`config.mk`:
```
export PLATFORM = asap7
export DESIGN_NAME = i2cm_byte_tx_flat
export DESIGN_NICKNAME = d
export VERILOG_FILES = /design/src/rtl/i2cm_byte_tx_pkg.sv /design/src/rtl/i2cm_byte_tx_if.sv /design/src/rtl/i2cm_byte_tx_qtick.sv /design/src/rtl/i2cm_byte_tx.sv /design/src/flat_wrapper.sv
export SDC_FILE = /design/constraint.sdc
export NUM_CORES = 1
export LEC_CHECK = 0
export ABC_AREA = 1
export BUFFER_PORTS_ARGS = -buffer_cell BUFx2_ASAP7_75t_R
export CORE_UTILIZATION = 60
export CORNER = TC
export DETAILED_ROUTE_END_ITERATION = 16
export GPL_ROUTABILITY_DRIVEN = 0
export HOLD_SLACK_MARGIN = 5.0
export PLACE_DENSITY_LB_ADDON = 0.2
export SLEW_MARGIN = 5
export SYNTH_ARGS = -nofsm -noshare
export SYNTH_HDL_FRONTEND = slang
export SYNTH_SLANG_ARGS = --single-unit
```
`constraint.sdc`:
```
# times in ps, capacitances in fF
create_clock -name sys_clk -period 428 [get_ports sys_clk]
set_input_delay 42.8 -clock sys_clk [delete_from_list [all_inputs] [get_ports sys_clk]]
set_output_delay 42.8 -clock sys_clk [all_outputs]
set_load 1 [all_outputs]
```
`src/rtl/i2cm_byte_tx_pkg.sv`:
```
// Shared types and bus waveforms for the i2cm byte transmitter.
// Pure declarations: no latency, no backpressure.
package i2cm_byte_tx_pkg;

  typedef enum logic [2:0] {
    ST_IDLE,
    ST_START,
    ST_LOAD,
    ST_BIT,
    ST_ACK,
    ST_STOP,
    ST_DONE
  } state_e;

  localparam logic [1:0] Q0 = 2'd0;
  localparam logic [1:0] Q1 = 2'd1;
  localparam logic [1:0] Q2 = 2'd2;
  localparam logic [1:0] Q3 = 2'd3;

  localparam int ACK_CNT_W = 8;
  localparam logic [ACK_CNT_W-1:0] ACK_CNT_MAX = '1;

  // Per-quarter pull-low patterns, bit n = quarter n.
  localparam logic [3:0] START_SCL = 4'b1000;
  localparam logic [3:0] START_SDA = 4'b1100;
  localparam logic [3:0] BIT_SCL   = 4'b1001;
  localparam logic [3:0] STOP_SCL  = 4'b0001;
  localparam logic [3:0] STOP_SDA  = 4'b0011;

  typedef struct packed {
    logic scl_oe;
    logic sda_oe;
  } pads_t;

  function automatic logic [1:0] next_quarter(input logic [1:0] q);
    logic [1:0] n;
    case (q)
      Q0:      n = Q1;
      Q1:      n = Q2;
      Q2:      n = Q3;
      default: n = Q0;
    endcase
    return n;
  endfunction

  function automatic pads_t bus_pattern(input state_e st, input logic [1:0] q,
                                        input logic data_bit, input logic hold_sda);
    pads_t p;
    p = '0;
    case (st)
      ST_START: begin
        p.scl_oe = START_SCL[q];
        p.sda_oe = START_SDA[q];
      end
      ST_LOAD: begin
        p.scl_oe = 1'b1;
        p.sda_oe = hold_sda;
      end
      ST_BIT: begin
        p.scl_oe = BIT_SCL[q];
        p.sda_oe = ~data_bit;
      end
      ST_ACK: begin
        p.scl_oe = BIT_SCL[q];
        p.sda_oe = 1'b0;
      end
      ST_STOP: begin
        p.scl_oe = STOP_SCL[q];
        p.sda_oe = STOP_SDA[q];
      end
      default: p = '0;
    endcase
    return p;
  endfunction

endpackage

```
`src/rtl/i2cm_byte_tx_if.sv`:
```
// Command, FIFO, pad and status bundle of the i2cm byte transmitter.
// Wires only: no latency; FIFO backpressure is the empty flag.
interface i2cm_byte_tx_if
  import i2cm_byte_tx_pkg::*;
#(
  parameter int PRESC_WIDTH = 16,
  parameter int DATA_WIDTH  = 8
);
  logic                   en;
  logic                   start;
  logic [PRESC_WIDTH-1:0] prescale;
  logic [DATA_WIDTH-1:0]  fifo_data;
  logic                   fifo_empty;
  logic                   fifo_pop;
  logic                   sda_i;
  logic                   scl_oe;
  logic                   sda_oe;
  logic                   busy;
  logic                   done;
  logic                   nack;
  logic [ACK_CNT_W-1:0]   ack_cnt;

  modport master (
    output en, start, prescale, fifo_data, fifo_empty, sda_i,
    input  fifo_pop, scl_oe, sda_oe, busy, done, nack, ack_cnt
  );

  modport slave (
    input  en, start, prescale, fifo_data, fifo_empty, sda_i,
    output fifo_pop, scl_oe, sda_oe, busy, done, nack, ack_cnt
  );
endinterface

```
`src/rtl/i2cm_byte_tx_qtick.sv`:
```
// Quarter-bit timebase: latches prescale on accept, ticks every prescale+1 cycles.
// tick is combinational from the counter; clear restarts the quarter immediately.
module i2cm_byte_tx_qtick #(
  parameter int PRESC_WIDTH = 16
) (
  input  logic                   sys_clk,
  input  logic                   sys_rst_n,
  input  logic                   en,
  input  logic                   load,
  input  logic [PRESC_WIDTH-1:0] prescale,
  input  logic                   clear,
  output logic                   tick
);
  logic [PRESC_WIDTH-1:0] presc_q, presc_d;
  logic [PRESC_WIDTH-1:0] cnt_q, cnt_d;

  assign tick = (cnt_q == presc_q);

  always_comb begin
    presc_d = presc_q;
    if (!en) begin
      presc_d = '0;
    end else if (load) begin
      presc_d = prescale;
    end
    cnt_d = cnt_q + PRESC_WIDTH'(1);
    if (clear || tick) begin
      cnt_d = '0;
    end
  end

  always_ff @(posedge sys_clk or negedge sys_rst_n) begin
    if (!sys_rst_n) begin
      presc_q <= '0;
      cnt_q   <= '0;
    end else begin
      presc_q <= presc_d;
      cnt_q   <= cnt_d;
    end
  end
endmodule

```
`src/rtl/i2cm_byte_tx.sv`:
```
// Write-only I2C master: START, FIFO bytes MSB-first with ACK check, STOP on drain/NACK.
// Pad enables registered; pops one byte per LOAD cycle only while the FIFO is non-empty.
module i2cm_byte_tx
  import i2cm_byte_tx_pkg::*;
#(
  parameter int PRESC_WIDTH = 16,
  parameter int DATA_WIDTH  = 8
) (
  input logic           sys_clk,
  input logic           sys_rst_n,
  i2cm_byte_tx_if.slave bus
);
  localparam int BCW = $clog2(DATA_WIDTH);
  localparam logic [BCW-1:0] BIT_LAST = BCW'(DATA_WIDTH - 1);

  state_e                 state_q, state_d;
  logic [1:0]             q_q, q_d;
  logic [DATA_WIDTH-1:0]  shift_q, shift_d;
  logic [BCW-1:0]         bitcnt_q, bitcnt_d;
  logic                   nack_q, nack_d;
  logic [ACK_CNT_W-1:0]   ack_cnt_q, ack_cnt_d;
  logic                   scl_oe_q, scl_oe_d;
  logic                   sda_oe_q, sda_oe_d;
  logic                   fifo_pop_q, fifo_pop_d;
  logic                   busy_q, busy_d;
  logic                   done_q, done_d;

  logic  tick;
  logic  accept;
  logic  empty_done;
  logic  in_bus;
  logic  qclear;
  pads_t pads;

  i2cm_byte_tx_qtick #(
    .PRESC_WIDTH(PRESC_WIDTH)
  ) u_qtick (
    .sys_clk  (sys_clk),
    .sys_rst_n(sys_rst_n),
    .en       (bus.en),
    .load     (accept),
    .prescale (bus.prescale),
    .clear    (qclear),
    .tick     (tick)
  );

  always_comb begin
    state_d    = state_q;
    shift_d    = shift_q;
    bitcnt_d   = bitcnt_q;
    nack_d     = nack_q;
    ack_cnt_d  = ack_cnt_q;
    accept     = 1'b0;
    empty_done = 1'b0;

    if (!bus.en) begin
      state_d   = ST_IDLE;
      shift_d   = '0;
      bitcnt_d  = '0;
      nack_d    = 1'b0;
      ack_cnt_d = '0;
    end else begin
      case (state_q)
        ST_IDLE: begin
          if (bus.start) begin
            nack_d    = 1'b0;
            ack_cnt_d = '0;
            if (bus.fifo_empty) begin
              empty_done = 1'b1;
            end else begin
              accept  = 1'b1;
              state_d = ST_START;
            end
          end
        end
        ST_START: begin
          if (tick && q_q == Q3) state_d = ST_LOAD;
        end
        ST_LOAD: begin
          shift_d  = bus.fifo_data;
          bitcnt_d = BIT_LAST;
          state_d  = ST_BIT;
        end
        ST_BIT: begin
          if (tick && q_q == Q3) begin
            shift_d = {shift_q[DATA_WIDTH-2:0], 1'b0};
            // Counter parks at zero; only LOAD reloads it.
            if (bitcnt_q == '0) begin
              state_d = ST_ACK;
            end else begin
              bitcnt_d = bitcnt_q - BCW'(1);
            end
          end
        end
        ST_ACK: begin
          if (tick && q_q == Q2) begin
            if (bus.sda_i) begin
              nack_d = 1'b1;
            end else if (ack_cnt_q != ACK_CNT_MAX) begin
              ack_cnt_d = ack_cnt_q + ACK_CNT_W'(1);
            end
          end
          // nack_q can only be set within this transaction by the q2 sample above.
          if (tick && q_q == Q3) begin
            state_d = (nack_q || bus.fifo_empty) ? ST_STOP : ST_LOAD;
          end
        end
        ST_STOP: begin
          if (tick && q_q == Q3) state_d = ST_DONE;
        end
        ST_DONE: state_d = ST_IDLE;
        default: state_d = ST_IDLE;
      endcase
    end

    in_bus = (state_q == ST_START) || (state_q == ST_BIT) ||
             (state_q == ST_ACK)   || (state_q == ST_STOP);
    qclear = !bus.en || (state_d != state_q) || !in_bus;

    if (qclear) begin
      q_d = Q0;
    end else if (tick) begin
      q_d = next_quarter(q_q);
    end else begin
      q_d = q_q;
    end

    // Outputs follow the next state so the pads change on the same edge as the FSM.
    pads       = bus_pattern(state_d, q_d, shift_d[DATA_WIDTH-1], sda_oe_q);
    scl_oe_d   = pads.scl_oe;
    sda_oe_d   = pads.sda_oe;
    fifo_pop_d = (state_d == ST_LOAD);
    busy_d     = (state_d != ST_IDLE);
    done_d     = (state_d == ST_DONE) || empty_done;
  end

  always_ff @(posedge sys_clk or negedge sys_rst_n) begin
    if (!sys_rst_n) begin
      state_q    <= ST_IDLE;
      q_q        <= Q0;
      shift_q    <= '0;
      bitcnt_q   <= '0;
      nack_q     <= 1'b0;
      ack_cnt_q  <= '0;
      scl_oe_q   <= 1'b0;
      sda_oe_q   <= 1'b0;
      fifo_pop_q <= 1'b0;
      busy_q     <= 1'b0;
      done_q     <= 1'b0;
    end else begin
      state_q    <= state_d;
      q_q        <= q_d;
      shift_q    <= shift_d;
      bitcnt_q   <= bitcnt_d;
      nack_q     <= nack_d;
      ack_cnt_q  <= ack_cnt_d;
      scl_oe_q   <= scl_oe_d;
      sda_oe_q   <= sda_oe_d;
      fifo_pop_q <= fifo_pop_d;
      busy_q     <= busy_d;
      done_q     <= done_d;
    end
  end

  assign bus.scl_oe   = scl_oe_q;
  assign bus.sda_oe   = sda_oe_q;
  assign bus.fifo_pop = fifo_pop_q;
  assign bus.busy     = busy_q;
  assign bus.done     = done_q;
  assign bus.nack     = nack_q;
  assign bus.ack_cnt  = ack_cnt_q;
endmodule

```
`src/flat_wrapper.sv`:
```
// flat-port wrapper written by rule: the top's interface ports become plain ports
module i2cm_byte_tx_flat import i2cm_byte_tx_pkg::*;
#(
  parameter int PRESC_WIDTH = 16,
  parameter int DATA_WIDTH  = 8
)
  (sys_clk, sys_rst_n, bus_en, bus_start, bus_prescale, bus_fifo_data, bus_fifo_empty, bus_sda_i, bus_fifo_pop, bus_scl_oe, bus_sda_oe, bus_busy, bus_done, bus_nack, bus_ack_cnt);
  i2cm_byte_tx_if #(.PRESC_WIDTH(PRESC_WIDTH), .DATA_WIDTH(DATA_WIDTH)) bus_i ();
  input logic sys_clk;
  input logic sys_rst_n;
  input wire logic [$bits(bus_i.en)-1:0] bus_en;
  input wire logic [$bits(bus_i.start)-1:0] bus_start;
  input wire logic [$bits(bus_i.prescale)-1:0] bus_prescale;
  input wire logic [$bits(bus_i.fifo_data)-1:0] bus_fifo_data;
  input wire logic [$bits(bus_i.fifo_empty)-1:0] bus_fifo_empty;
  input wire logic [$bits(bus_i.sda_i)-1:0] bus_sda_i;
  output wire logic [$bits(bus_i.fifo_pop)-1:0] bus_fifo_pop;
  output wire logic [$bits(bus_i.scl_oe)-1:0] bus_scl_oe;
  output wire logic [$bits(bus_i.sda_oe)-1:0] bus_sda_oe;
  output wire logic [$bits(bus_i.busy)-1:0] bus_busy;
  output wire logic [$bits(bus_i.done)-1:0] bus_done;
  output wire logic [$bits(bus_i.nack)-1:0] bus_nack;
  output wire logic [$bits(bus_i.ack_cnt)-1:0] bus_ack_cnt;
  assign bus_i.en = bus_en;
  assign bus_i.start = bus_start;
  assign bus_i.prescale = bus_prescale;
  assign bus_i.fifo_data = bus_fifo_data;
  assign bus_i.fifo_empty = bus_fifo_empty;
  assign bus_i.sda_i = bus_sda_i;
  assign bus_fifo_pop = bus_i.fifo_pop;
  assign bus_scl_oe = bus_i.scl_oe;
  assign bus_sda_oe = bus_i.sda_oe;
  assign bus_busy = bus_i.busy;
  assign bus_done = bus_i.done;
  assign bus_nack = bus_i.nack;
  assign bus_ack_cnt = bus_i.ack_cnt;
  i2cm_byte_tx #(.PRESC_WIDTH(PRESC_WIDTH), .DATA_WIDTH(DATA_WIDTH)) u_core (.sys_clk(sys_clk), .sys_rst_n(sys_rst_n), .bus(bus_i));
endmodule
```
==> results of run 1 <==
-- path summary, 6_finish.rpt --
check | startpoint | endpoint | slack [ps] | depth (start not counted)
setup / recovery | u_core.u_qtick.cnt_q[3]$_DFF_PN0_ | u_core.u_qtick.cnt_q[14]$_DFF_PN0_ | 12 | 14
hold / removal | bus_prescale[6] | u_core.u_qtick.presc_q[6]$_DFFE_PN0P_ | 10 | 3
setup reg to reg | u_core.u_qtick.cnt_q[3]$_DFF_PN0_ | u_core.u_qtick.cnt_q[14]$_DFF_PN0_ | 12 | 14
hold reg to reg | u_core.shift_q[0]$_DFFE_PN0P_ | u_core.shift_q[0]$_DFFE_PN0P_ | 68 | 2
max in group asynchronous | sys_rst_n | u_core.bus.sda_oe$_DFFE_PN0N_ | 299 | 2
min in group asynchronous | sys_rst_n | u_core.u_qtick.presc_q[12]$_DFFE_PN0P_ | 23 | 1
-- sequential cells by signal, indices dropped and copies added, names as in the netlist --
| name | cells |
|---|---|
| u_core.bus.fifo_pop | 1 |
| u_core.bus.busy | 1 |
| u_core.q_q | 2 |
| u_core.u_qtick.presc_q | 16 |
| u_core.u_qtick.cnt_q | 16 |
| u_core.bitcnt_q | 3 |
| u_core.state_q | 3 |
| u_core.bus.ack_cnt | 8 |
| u_core.bus.scl_oe | 1 |
| u_core.bus.nack | 1 |
| u_core.shift_q | 8 |
| u_core.bus.sda_oe | 1 |
| u_core.bus.done | 1 |
-- area by class of cell --
class	count	area [um^2]
clock inverters	2	0.1458
fillers	476	23.53
multi-input cells	266	28.99
tie cells	62	2.712
well taps	70	2.041
repair buffers	75	5.715
clock buffers	14	1.385
inverters	75	3.324
flip-flops and latches	62	23.50
-- critical path, stage by stage, from the launching register on --
cell and delay (ps):
DFFASRHQNx1 86, XNOR2x1 33, NAND2x1 19, NOR2x2 16, NAND2x2 16, NOR2x2 21
NAND3x1 26, INVx2 11, NAND2x1 15, AOI21x1 19, XOR2x2 41, NOR2x2 18
AND2x4 36, OAI21x1 19, AOI21x1 14
-- through the flow --
| step | power (mW) | hold slack, ps | instances |
|---|---|---|---|
| after floorplan | 0.1558 | 21.64 | 473 |
| after global placement | 0.1678 | 67.29 | 589 |
| after detailed placement | 0.1685 | 67.86 | 589 |
| after CTS | 0.2828 | 6.367 | 607 |
| after global routing | 0.2938 | 5.140 | 626 |
| final | 0.2840 | 9.709 | 626 |
-- logic make-up (layout without fill, tap and decap cells) --
family                    after synthesis  in the layout  synth area share
AOI/OAI and AO/OA                      75             75            0.1411
buffers and inverters                  83            166           0.07235
and+or+nand+nor                       163            163            0.2873
xor gates and xnor gates               28             28           0.08342
other                                   1             62         0.0007724
DFF                                    62             62            0.4150
-- report_power, final --
part / internal (mW) / switching [mW]
clock: 0.0546 / 0.0617
sequential: 0.103 / 0.00437
combinational: 0.0242 / 0.0365
-- per-layer routing --
| metal | wire length (um) | share of wire | vias up | track usage |
|---|---|---|---|---|
| M1 | - | - | 1524 | - |
| M2 | 360 | 0.35 | 2127 | 0.2093 |
| M3 | 529 | 0.52 | 227 | 0.2002 |
| M4 | 91 | 0.089 | 39 | 0.02851 |
| M5 | 37 | 0.036 | 0 | 0.02526 |
| M6 | 0 | 0 | 0 | 0 |
| M7 | 0 | 0 | - | 0 |
-- cells in the final DEF, fill, tap and decap left out, drive strengths merged, types with 4 or more instances in the layout --
cell,instances
AOI21,8
NOR2,42
AND2,15
AO32,15
NAND3,4
AO22,7
INV,77
BUF,89
DFFASRHQN,62
OR3,9
AO21,30
XOR2,12
XNOR2,16
NAND2,48
OAI21,10
AND3,40
TIEHI,62
-- repair_timing --
action | in CTS | in global routing
setup buffers | 0 | 6
hold endpoints to repair | 2 | 13
endpoints found under the setup margin | 0 | 8
hold buffers | 2 | 13
==> summary.txt, run 1 <==
Status - complete, no violations
Post-Place Worst Slack - 17.72 ps
Post-CTS sizing - 0
H-Tree Depth - 3
PnR worst setup slack - 11.58 ps
Final slew viol count - 0
Port-buffer cells - 43
Via count - 3917
Synthesis Warnings - 1
Worst slew pin tran - 232.2 ps
Detail Route Antenna Nets - 0
Total congestion overflow - 0
Syn-to-layout area delta - 19.75%
Seq/Total Area, Yosys - 0.4150
Total core area - 91.34 um^2
Final wirelength - 1019 um
Site row count - 35
Worst min-delay path class - in2reg
Post-synth top area cell - DFFASRHQNx1
Antenna Cells - 0
# setup viols final - 0
Final Util - 0.7424
Fin crit period - 416.4 ps
Full die area - 137.2 um^2
Startpoint Class - flop
Clk root buf - BUFx2
Max_slew headroom - 0.2745
Clk sinks - 62
Most frequent cell after synthesis - INVx1
Setup tns final - 0 ps
MaxCap Viol Count - 0
# DRC - 0
Clock transition at path regs - 33 ps
Synth area leaders - DFFASRHQNx1, NAND2x1, NOR2x1
Avg Cell Area, Syn - 0.1374 um^2
Cell Pwr Density - 4188 nW/um^2
Crit end category - flop
Largest net degree at the start of global routing - 53
Max Root-Sink Buffers - 2
Yosys top cell area share - 0.4150
Syn Std Cell Area - 56.63 um^2
Unrepaired setup endpoints after global routing - false
Finished Cell Area - 67.81 um^2
Synth top cells by count - INVx1, DFFASRHQNx1, NAND2x1, NOR2x1, AND3x1
CTS Buf Count - 9
Pre-antenna DRT Iters - 3
Top_reg_cell synth - DFFASRHQNx1
# nets final - 581
Maximum fanout along the worst path - 15
FMAX - 2401 MHz
Hold Vio Cnt, Final - 0
Area after DPL - 64.66 um^2
Final Cycle Share - 0.9730
First-pass GRT wire length - 1683 um
Fin Clk Skew - 6.012 ps
Starting density of the core - 0.6200
Die Width - 11.71 um
Critical path arrival - 460 ps
Share of layout cells above drive strength 1 - 0.2536
I/O pin count - 44
Drt wl/cell - 1.628 um
Vias in the first global route - 3740
Distinct cells, synth - 29
Leak pwr - 50.54 nW
WP data required - 472 ps
Chip Height - 11.71 um
Vias per cell - 6.257
CP Class - reg2reg
Post-DP HPWL - 755.6 um
Mapped Cells - 412
VDD IR max - 2.301 mV
DRT iter0 DRCs - 59
FF+latch count, synth - 62
CTS tree - built
GRT Overall Usage - 0.09495
Worst-Skew Late Latency - 63 ps
FFs w/ async S/R, synth - 1.000
Power figures use the tool's default switching activity.
==> run 2, diff against run 1 <==
--- a/config.mk
+++ b/config.mk
@@ -7,12 +7,15 @@
 export LEC_CHECK = 0
 export ABC_AREA = 1
 export BUFFER_PORTS_ARGS = -buffer_cell BUFx2_ASAP7_75t_R
+export CORE_ASPECT_RATIO = 0.6
 export CORE_UTILIZATION = 60
 export CORNER = TC
 export DETAILED_ROUTE_END_ITERATION = 16
 export GPL_ROUTABILITY_DRIVEN = 0
+export GPL_TIMING_DRIVEN = 0
 export HOLD_SLACK_MARGIN = 5.0
 export PLACE_DENSITY_LB_ADDON = 0.2
+export SKIP_LAST_GASP = 1
 export SLEW_MARGIN = 5
 export SYNTH_ARGS = -nofsm -noshare
 export SYNTH_HDL_FRONTEND = slang
==> run 2 against run 1 <==
Register-to-register slack about the same. Clock power rose by 16%. Die area up 0.94%. Cell area down 0.52%. Power up 7.2%. Final cell count fell by 3.8%. Clock skew shrank 1.7 ps. Combinational power rose by 4.1%. Via count increased by 0.20%. Maximum frequency fell by 0.29%. Non-clock buffer count decreased by 8. Global-route usage is 0.26 points higher. Critical path type unchanged. Highest routed layer unchanged.
==> summary.txt, run 2 (synthesis gave the netlist of run 1 again) <==
Hold Vio Cnt, Final - 0 (unchanged)
FMAX - 2394 MHz (was 2401 MHz)
Worst slew pin tran - 272.1 ps (was 232.2 ps)
Site row count - 27 (was 35)
PnR worst setup slack - 10.36 ps (was 11.58 ps)
Post-Place Worst Slack - -5.579 ps (was 17.72 ps)
Drt wl/cell - 1.746 um (was 1.628 um)
Vias per cell - 6.520 (was 6.257)
Final slew viol count - 0 (unchanged)
Internal power - 196.8 uW (was 181.4 uW)
Chip Height - 9.525 um (was 11.71 um)
Flop pwr share - 0.352 (was 0.376)
Share of layout cells above drive strength 1 - 0.2500 (was 0.2536)
DRT iter0 DRCs - 120 (was 59)
Port-buffer cells - 43 (unchanged)
Starting density of the core - 0.6227 (was 0.6200)
Sequence of cells on the critical path - XNOR2x1 -> NAND2x1 -> NOR2x1 -> NAND2x2 -> NOR2x2 -> NAND3x2 -> OAI21x1 -> AND2x2 -> NAND2x1 -> NAND2x2 -> NOR2x2 -> AND2x4 -> BUFx12f -> AND3x4 (was XNOR2x1 -> NAND2x1 -> NOR2x2 -> NAND2x2 -> NOR2x2 -> NAND3x1 -> INVx2 -> NAND2x1 -> AOI21x1 -> XOR2x2 -> NOR2x2 -> AND2x4 -> OAI21x1 -> AOI21x1)
Largest net degree at the start of global routing - 63 (was 53)
Net Sw Power - 107.6 uW (was 102.6 uW)
Syn-to-layout area delta - 19.13% (was 19.75%)
Full die area - 138.5 um^2 (was 137.2 um^2)
Slowest CP cell - DFFASRHQNx1 (unchanged)
Maximum fanout along the worst path - 10 (was 15)
Die Width - 14.54 um (was 11.71 um)
Final wirelength - 1051 um (was 1019 um)
Clk sinks - 62 (unchanged)
Fin Clk Skew - 4.335 ps (was 6.012 ps)
I/O pin count - 44 (unchanged)
Comb power frac - 0.208 (was 0.214)
Most common cell after layout, fill and taps aside - INVx1 (unchanged)
Fin crit period - 417.6 ps (was 416.4 ps)
Worst Hold Slack - 10.71 ps (was 9.709 ps)
CP Class - reg2reg (unchanged)
Cell Pwr Density - 4512 nW/um^2 (was 4188 nW/um^2)
CTS tree - built (unchanged)
# DRC - 0 (unchanged)
# setup viols final - 0 (unchanged)
Pre-antenna DRT Iters - 4 (was 3)
Max Root-Sink Buffers - 2 (unchanged)
H-Tree Depth - 3 (unchanged)
Clock transition at path regs - 23 ps (was 33 ps)
CP Depth - 14 (unchanged)
Antenna Cells - 0 (unchanged)
Inst Count DP - 570 (was 589)
Via count - 3925 (was 3917)
MaxCap Viol Count - 0 (unchanged)
Sw Share - 0.3533 (was 0.3613)
Max_slew headroom - 0.1496 (was 0.2745)
Cell family with most CP delay - simple AND/OR/NAND/NOR gates (unchanged)
Crit end category - flop (unchanged)
Largest registers - u_core.u_qtick.cnt_q x16, u_core.u_qtick.presc_q x16 (unchanged)
Detail Route Antenna Nets - 0 (unchanged)
Crit-path max cell delay - 84 ps (was 86 ps)
Final Cycle Share - 0.9758 (was 0.9730)
Post-DP HPWL - 796.6 um (was 755.6 um)
Reg2reg path depth - 14 (unchanged)
Critical path arrival - 463 ps (was 460 ps)
CTS Buf Count - 9 (unchanged)
VDD IR max - 1.581 mV (was 2.301 mV)
FILL cells - 482 (was 476)
Startpoint Class - flop (unchanged)
Leak pwr - 51.29 nW (was 50.54 nW)
Total core area - 90.94 um^2 (was 91.34 um^2)
WP data required - 474 ps (was 472 ps)
Status - complete, no violations (unchanged)
Worst hold path depth - 3 (unchanged)
# nets final - 573 (was 581)
Buffer and inverter count on the worst path - 1 (unchanged)
Clock share of power - 0.440 (was 0.409)
GRT Overall Usage - 0.09758 (was 0.09495)
Non-filler instance count after layout - 602 (was 626)
Setup tns final - 0 ps (unchanged)
First-pass GRT wire length - 1694 um (was 1683 um)
Worst-Skew Late Latency - 63 ps (about the same)
Worst min-delay path class - in2reg (unchanged)
Total congestion overflow - 0 (unchanged)
Commonest non-fill, non-tap cells in the layout - INVx1, DFFASRHQNx1, TIEHIx1 (was INVx1, BUFx2, DFFASRHQNx1, TIEHIx1, NAND2x1)
Clk root buf - BUFx4 (was BUFx2)
Vias in the first global route - 3694 (was 3740)
run 2: metal layers:
metal,share of wire,wire [um],global-route usage
M2,0.38,400,0.2358
M3,0.45,478,0.1779
M4,0.14,143,0.04065
M5,0.028,29,0.02563
M6,0,0,0
M7,0,0,0
run 2: stage by stage:
stage / util / instance area (um^2) / power (mW)
2_1_floorplan: - / 59.30 / 0.1558
3_3_place_gp: 0.7039 / 64.01 / 0.1686
3_5_place_dp: 0.7039 / 64.01 / 0.1696
4_1_cts: 0.7364 / 66.97 / 0.3035
5_1_grt: 0.7419 / 67.46 / 0.3146
6_report: 0.7419 / 67.46 / 0.3044
run 2: worst register-to-register path, stage by stage (launching register included):
cell and delay, ps:
DFFASRHQNx1 84, XNOR2x1 34, NAND2x1 15, NOR2x1 18, NAND2x2 18, NOR2x2 21
NAND3x2 28, OAI21x1 19, AND2x2 27, NAND2x1 18, NAND2x2 20, NOR2x2 19
AND2x4 29, BUFx12f 24, AND3x4 29
run 2: timing repair:
item                       CTS  global route
gates resized for setup      3             1
hold endpoints to repair     2             0
setup endpoints to repair   11            13
pin swaps                    3             2
setup buffers                9             5
hold buffers                 2             0
run 2: final cells by class:
type / instances / area (um^2) / share of cell area
multi-input combinational: 266 / 29.23 / 0.4333
sequential: 62 / 23.50 / 0.3484
timing repair buffer: 59 / 4.505 / 0.06678
inverter: 75 / 3.339 / 0.04949
tie: 62 / 2.712 / 0.04020
tap: 54 / 1.575 / 0.02334
clock buffer: 12 / 1.502 / 0.02226
buffer: 8 / 0.7727 / 0.01145
clock inverter: 4 / 0.3208 / 0.004755
run 2: path summary, 6_finish.rpt:
path	end	startpoint	slack [ps]
worst max-delay path	u_core.u_qtick.cnt_q[13]$_DFF_PN0_	u_core.u_qtick.cnt_q[0]$_DFF_PN0_	10
worst min-delay path	u_core.u_qtick.presc_q[12]$_DFFE_PN0P_	bus_prescale[12]	11
worst max register to register	u_core.u_qtick.cnt_q[13]$_DFF_PN0_	u_core.u_qtick.cnt_q[0]$_DFF_PN0_	10
worst min register to register	u_core.shift_q[0]$_DFFE_PN0P_	u_core.shift_q[0]$_DFFE_PN0P_	69
max in group asynchronous	u_core.bus.sda_oe$_DFFE_PN0N_	sys_rst_n	342
min in group asynchronous	u_core.u_qtick.presc_q[10]$_DFFE_PN0P_	sys_rst_n	35
run 2: power by group through the flow:
stage	clock network, mW	logic, mW	registers [mW]
2_1_floorplan	0	0.0462	0.110
3_3_place_gp	0	0.0585	0.110
3_5_place_dp	0	0.0594	0.110
4_1_cts	0.136	0.0608	0.107
5_1_grt	0.141	0.0662	0.107
6_report	0.134	0.0633	0.107
==> run 3, diff against run 2 <==
--- a/config.mk
+++ b/config.mk
@@ -7,8 +7,10 @@
 export LEC_CHECK = 0
 export ABC_AREA = 1
 export BUFFER_PORTS_ARGS = -buffer_cell BUFx2_ASAP7_75t_R
+export CELL_PAD_IN_SITES_DETAIL_PLACEMENT = 1
+export CELL_PAD_IN_SITES_GLOBAL_PLACEMENT = 2
 export CORE_ASPECT_RATIO = 0.6
-export CORE_UTILIZATION = 60
+export CORE_UTILIZATION = 40
 export CORNER = TC
 export DETAILED_ROUTE_END_ITERATION = 16
 export GPL_ROUTABILITY_DRIVEN = 0
==> run 3 against run 2 <==
Clock skew up 0.12 ps. Power up 4.1%. Worst setup slack better by 2.8 ps. Critical endpoint is now u_core.u_qtick.cnt_q[4]$_DFF_PN0_. Routed wire length up 13%. Sequential share of layout area decreased by 1.5 points. Critical path depth did not move.
==> summary.txt, run 3 (synthesis gave the netlist of run 1 again) <==
Worst setup path end - u_core.u_qtick.cnt_q[4]$_DFF_PN0_ (was u_core.u_qtick.cnt_q[13]$_DFF_PN0_)
Reg2Reg Setup Slack - 13 ps (was 10 ps)
Startpoint Class - flop (unchanged)
Status - complete, no violations (unchanged)
Antenna Cells - 0 (unchanged)
Power, Total - 316.8 uW (was 304.4 uW)
Fin Clk Skew - 4.457 ps (was 4.335 ps)
Worst Setup SP - u_core.u_qtick.cnt_q[9]$_DFF_PN0_ (was u_core.u_qtick.cnt_q[0]$_DFF_PN0_)
DRT iter0 DRCs - 108 (was 120)
Drt wl/cell - 1.876 um (was 1.746 um)
PnR worst setup slack - 13.19 ps (was 10.36 ps)
Clk root buf - BUFx4 (unchanged)
Clock transition at path regs - 23 ps (about the same)
GRT Overall Usage - 0.07607 (was 0.09758)
Vias in the first global route - 3868 (was 3694)
Cell Pwr Density - 4494 nW/um^2 (was 4512 nW/um^2)
Worst slew pin tran - 103.5 ps (was 272.1 ps)
WP data required - 472 ps (was 474 ps)
Maximum fanout along the worst path - 10 (unchanged)
CP Class - reg2reg (unchanged)
Final slew viol count - 0 (unchanged)
Crit end category - flop (unchanged)
Full die area - 194.7 um^2 (was 138.5 um^2)
Via count - 4069 (was 3925)
Total congestion overflow - 0 (unchanged)
Max Root-Sink Buffers - 2 (unchanged)
Setup tns final - 0 ps (unchanged)
Site row count - 33 (was 27)
Vias per cell - 6.408 (was 6.520)
CTS tree - built (unchanged)
Post-Place Worst Slack - -11.02 ps (was -5.579 ps)
Die Width - 17.36 um (was 14.54 um)
# setup viols final - 0 (unchanged)
VDD IR max - 2.031 mV (was 1.581 mV)
Detail Route Antenna Nets - 0 (unchanged)
Total core area - 136.2 um^2 (was 90.94 um^2)
Commonest non-fill, non-tap cells in the layout - INVx1, DFFASRHQNx1, TIEHIx1 (unchanged)
Leak pwr - 57.14 nW (was 51.29 nW)
RR Endpoint - u_core.u_qtick.cnt_q[4]$_DFF_PN0_ (was u_core.u_qtick.cnt_q[13]$_DFF_PN0_)
Pre-antenna DRT Iters - 2 (was 4)
Critical path arrival - 459 ps (was 463 ps)
Share of layout cells above drive strength 1 - 0.2794 (was 0.2500)
Worst min-delay path class - in2async (was in2reg)
Chip Height - 11.22 um (was 9.525 um)
# DRC - 0 (unchanged)
Reg2reg path depth - 14 (unchanged)
FMAX - 2411 MHz (was 2394 MHz)
H-Tree Depth - 3 (unchanged)
Starting density of the core - 0.4159 (was 0.6227)
Post-DP HPWL - 885.8 um (was 796.6 um)
Most common cell after layout, fill and taps aside - INVx1 (unchanged)
Clk sinks - 62 (unchanged)
First-pass GRT wire length - 1880 um (was 1694 um)
Max_slew headroom - 0.6764 (was 0.1496)
Syn-to-layout area delta - 24.51% (was 19.13%)
# nets final - 594 (was 573)
Final wirelength - 1191 um (was 1051 um)
Reg2reg start - u_core.u_qtick.cnt_q[9]$_DFF_PN0_ (was u_core.u_qtick.cnt_q[0]$_DFF_PN0_)
Hold Vio Cnt, Final - 0 (unchanged)
MaxCap Viol Count - 0 (unchanged)
I/O pin count - 44 (unchanged)
Largest registers - u_core.u_qtick.cnt_q x16, u_core.u_qtick.presc_q x16 (unchanged)
Largest net degree at the start of global routing - 63 (unchanged)
CTS Buf Count - 9 (unchanged)
Port-buffer cells - 43 (unchanged)
Worst-Skew Late Latency - 62 ps (was 63 ps)
Fin crit period - 414.8 ps (was 417.6 ps)
Final Cycle Share - 0.9692 (was 0.9758)
run 3: cell types whose count changed in the layout (fill, tap and decap cells not counted), sizes merged:
cell,delta
INV,-3
BUF,+24
run 3: what timing repair did:
item	in CTS	in global routing
pin swaps	2	5
setup endpoints to repair	13	13
hold endpoints to repair	1	22
setup buffers	17	15
hold buffers	1	2
resized for setup	3	2
run 3: power breakdown:
group | switching, mW | leakage (nW) | internal (mW)
Clock | 0.0635 | 2.47 | 0.0802
Sequential | 0.00359 | 8.94 | 0.103
Combinational | 0.0395 | 45.7 | 0.0270
run 3: layout make-up:
cell class,count,area (um^2)
fill,960,65.65
multi-input combinational,266,29.29
sequential,62,23.50
timing repair buffer,80,7.028
inverter,75,3.339
tie,62,2.712
tap,66,1.925
clock buffer,15,1.852
buffer,8,0.7727
clock inverter,1,0.08748
run 3: through the flow:
step,instance area [um^2],std cells,util,hold slack (ps)
after global placement,64.36,582,0.4726,67.56
final,70.51,635,0.5178,6.205
after detailed placement,64.36,582,0.4726,68.50
after floorplan,59.30,473,-,21.64
after global routing,70.51,635,0.5178,6.808
after CTS,68.16,616,0.5006,5.091
run 3: metal layers:
layer / global-route usage / routed length, um
M2: 0.1953 / 565
M3: 0.1359 / 515
M4: 0.02338 / 81
M5: 0.01923 / 29
M6: 0 / 0
M7: 0 / 0
run 3: worst max-delay path, cell delays in order, from the launching register on:
cell	delay, ps
DFFASRHQNx1	77
XNOR2x1	33
NAND2x1	16
NOR2x1	19
NAND2x2	15
NOR2x2	23
NAND3x2	27
OAI21x1	21
AND2x2	29
NAND2x1	17
NAND2x2	18
NOR2x2	18
AND2x4	29
BUFx12f	23
AND3x4	26
run 3: worst min-delay path by stage:
stage                                       start                                      to  slack, ps
floorplan                               sys_rst_n          u_core.bitcnt_q[0]$_DFFE_PN0P_         22
global placement    u_core.shift_q[0]$_DFFE_PN0P_           u_core.shift_q[0]$_DFFE_PN0P_         68
detailed placement  u_core.shift_q[0]$_DFFE_PN0P_           u_core.shift_q[0]$_DFFE_PN0P_         69
CTS                                bus_fifo_empty               u_core.bus.done$_DFF_PN0_          5
global route                            sys_rst_n  u_core.u_qtick.presc_q[11]$_DFFE_PN0P_          7
finish                                  sys_rst_n      u_core.u_qtick.cnt_q[11]$_DFF_PN0_          6
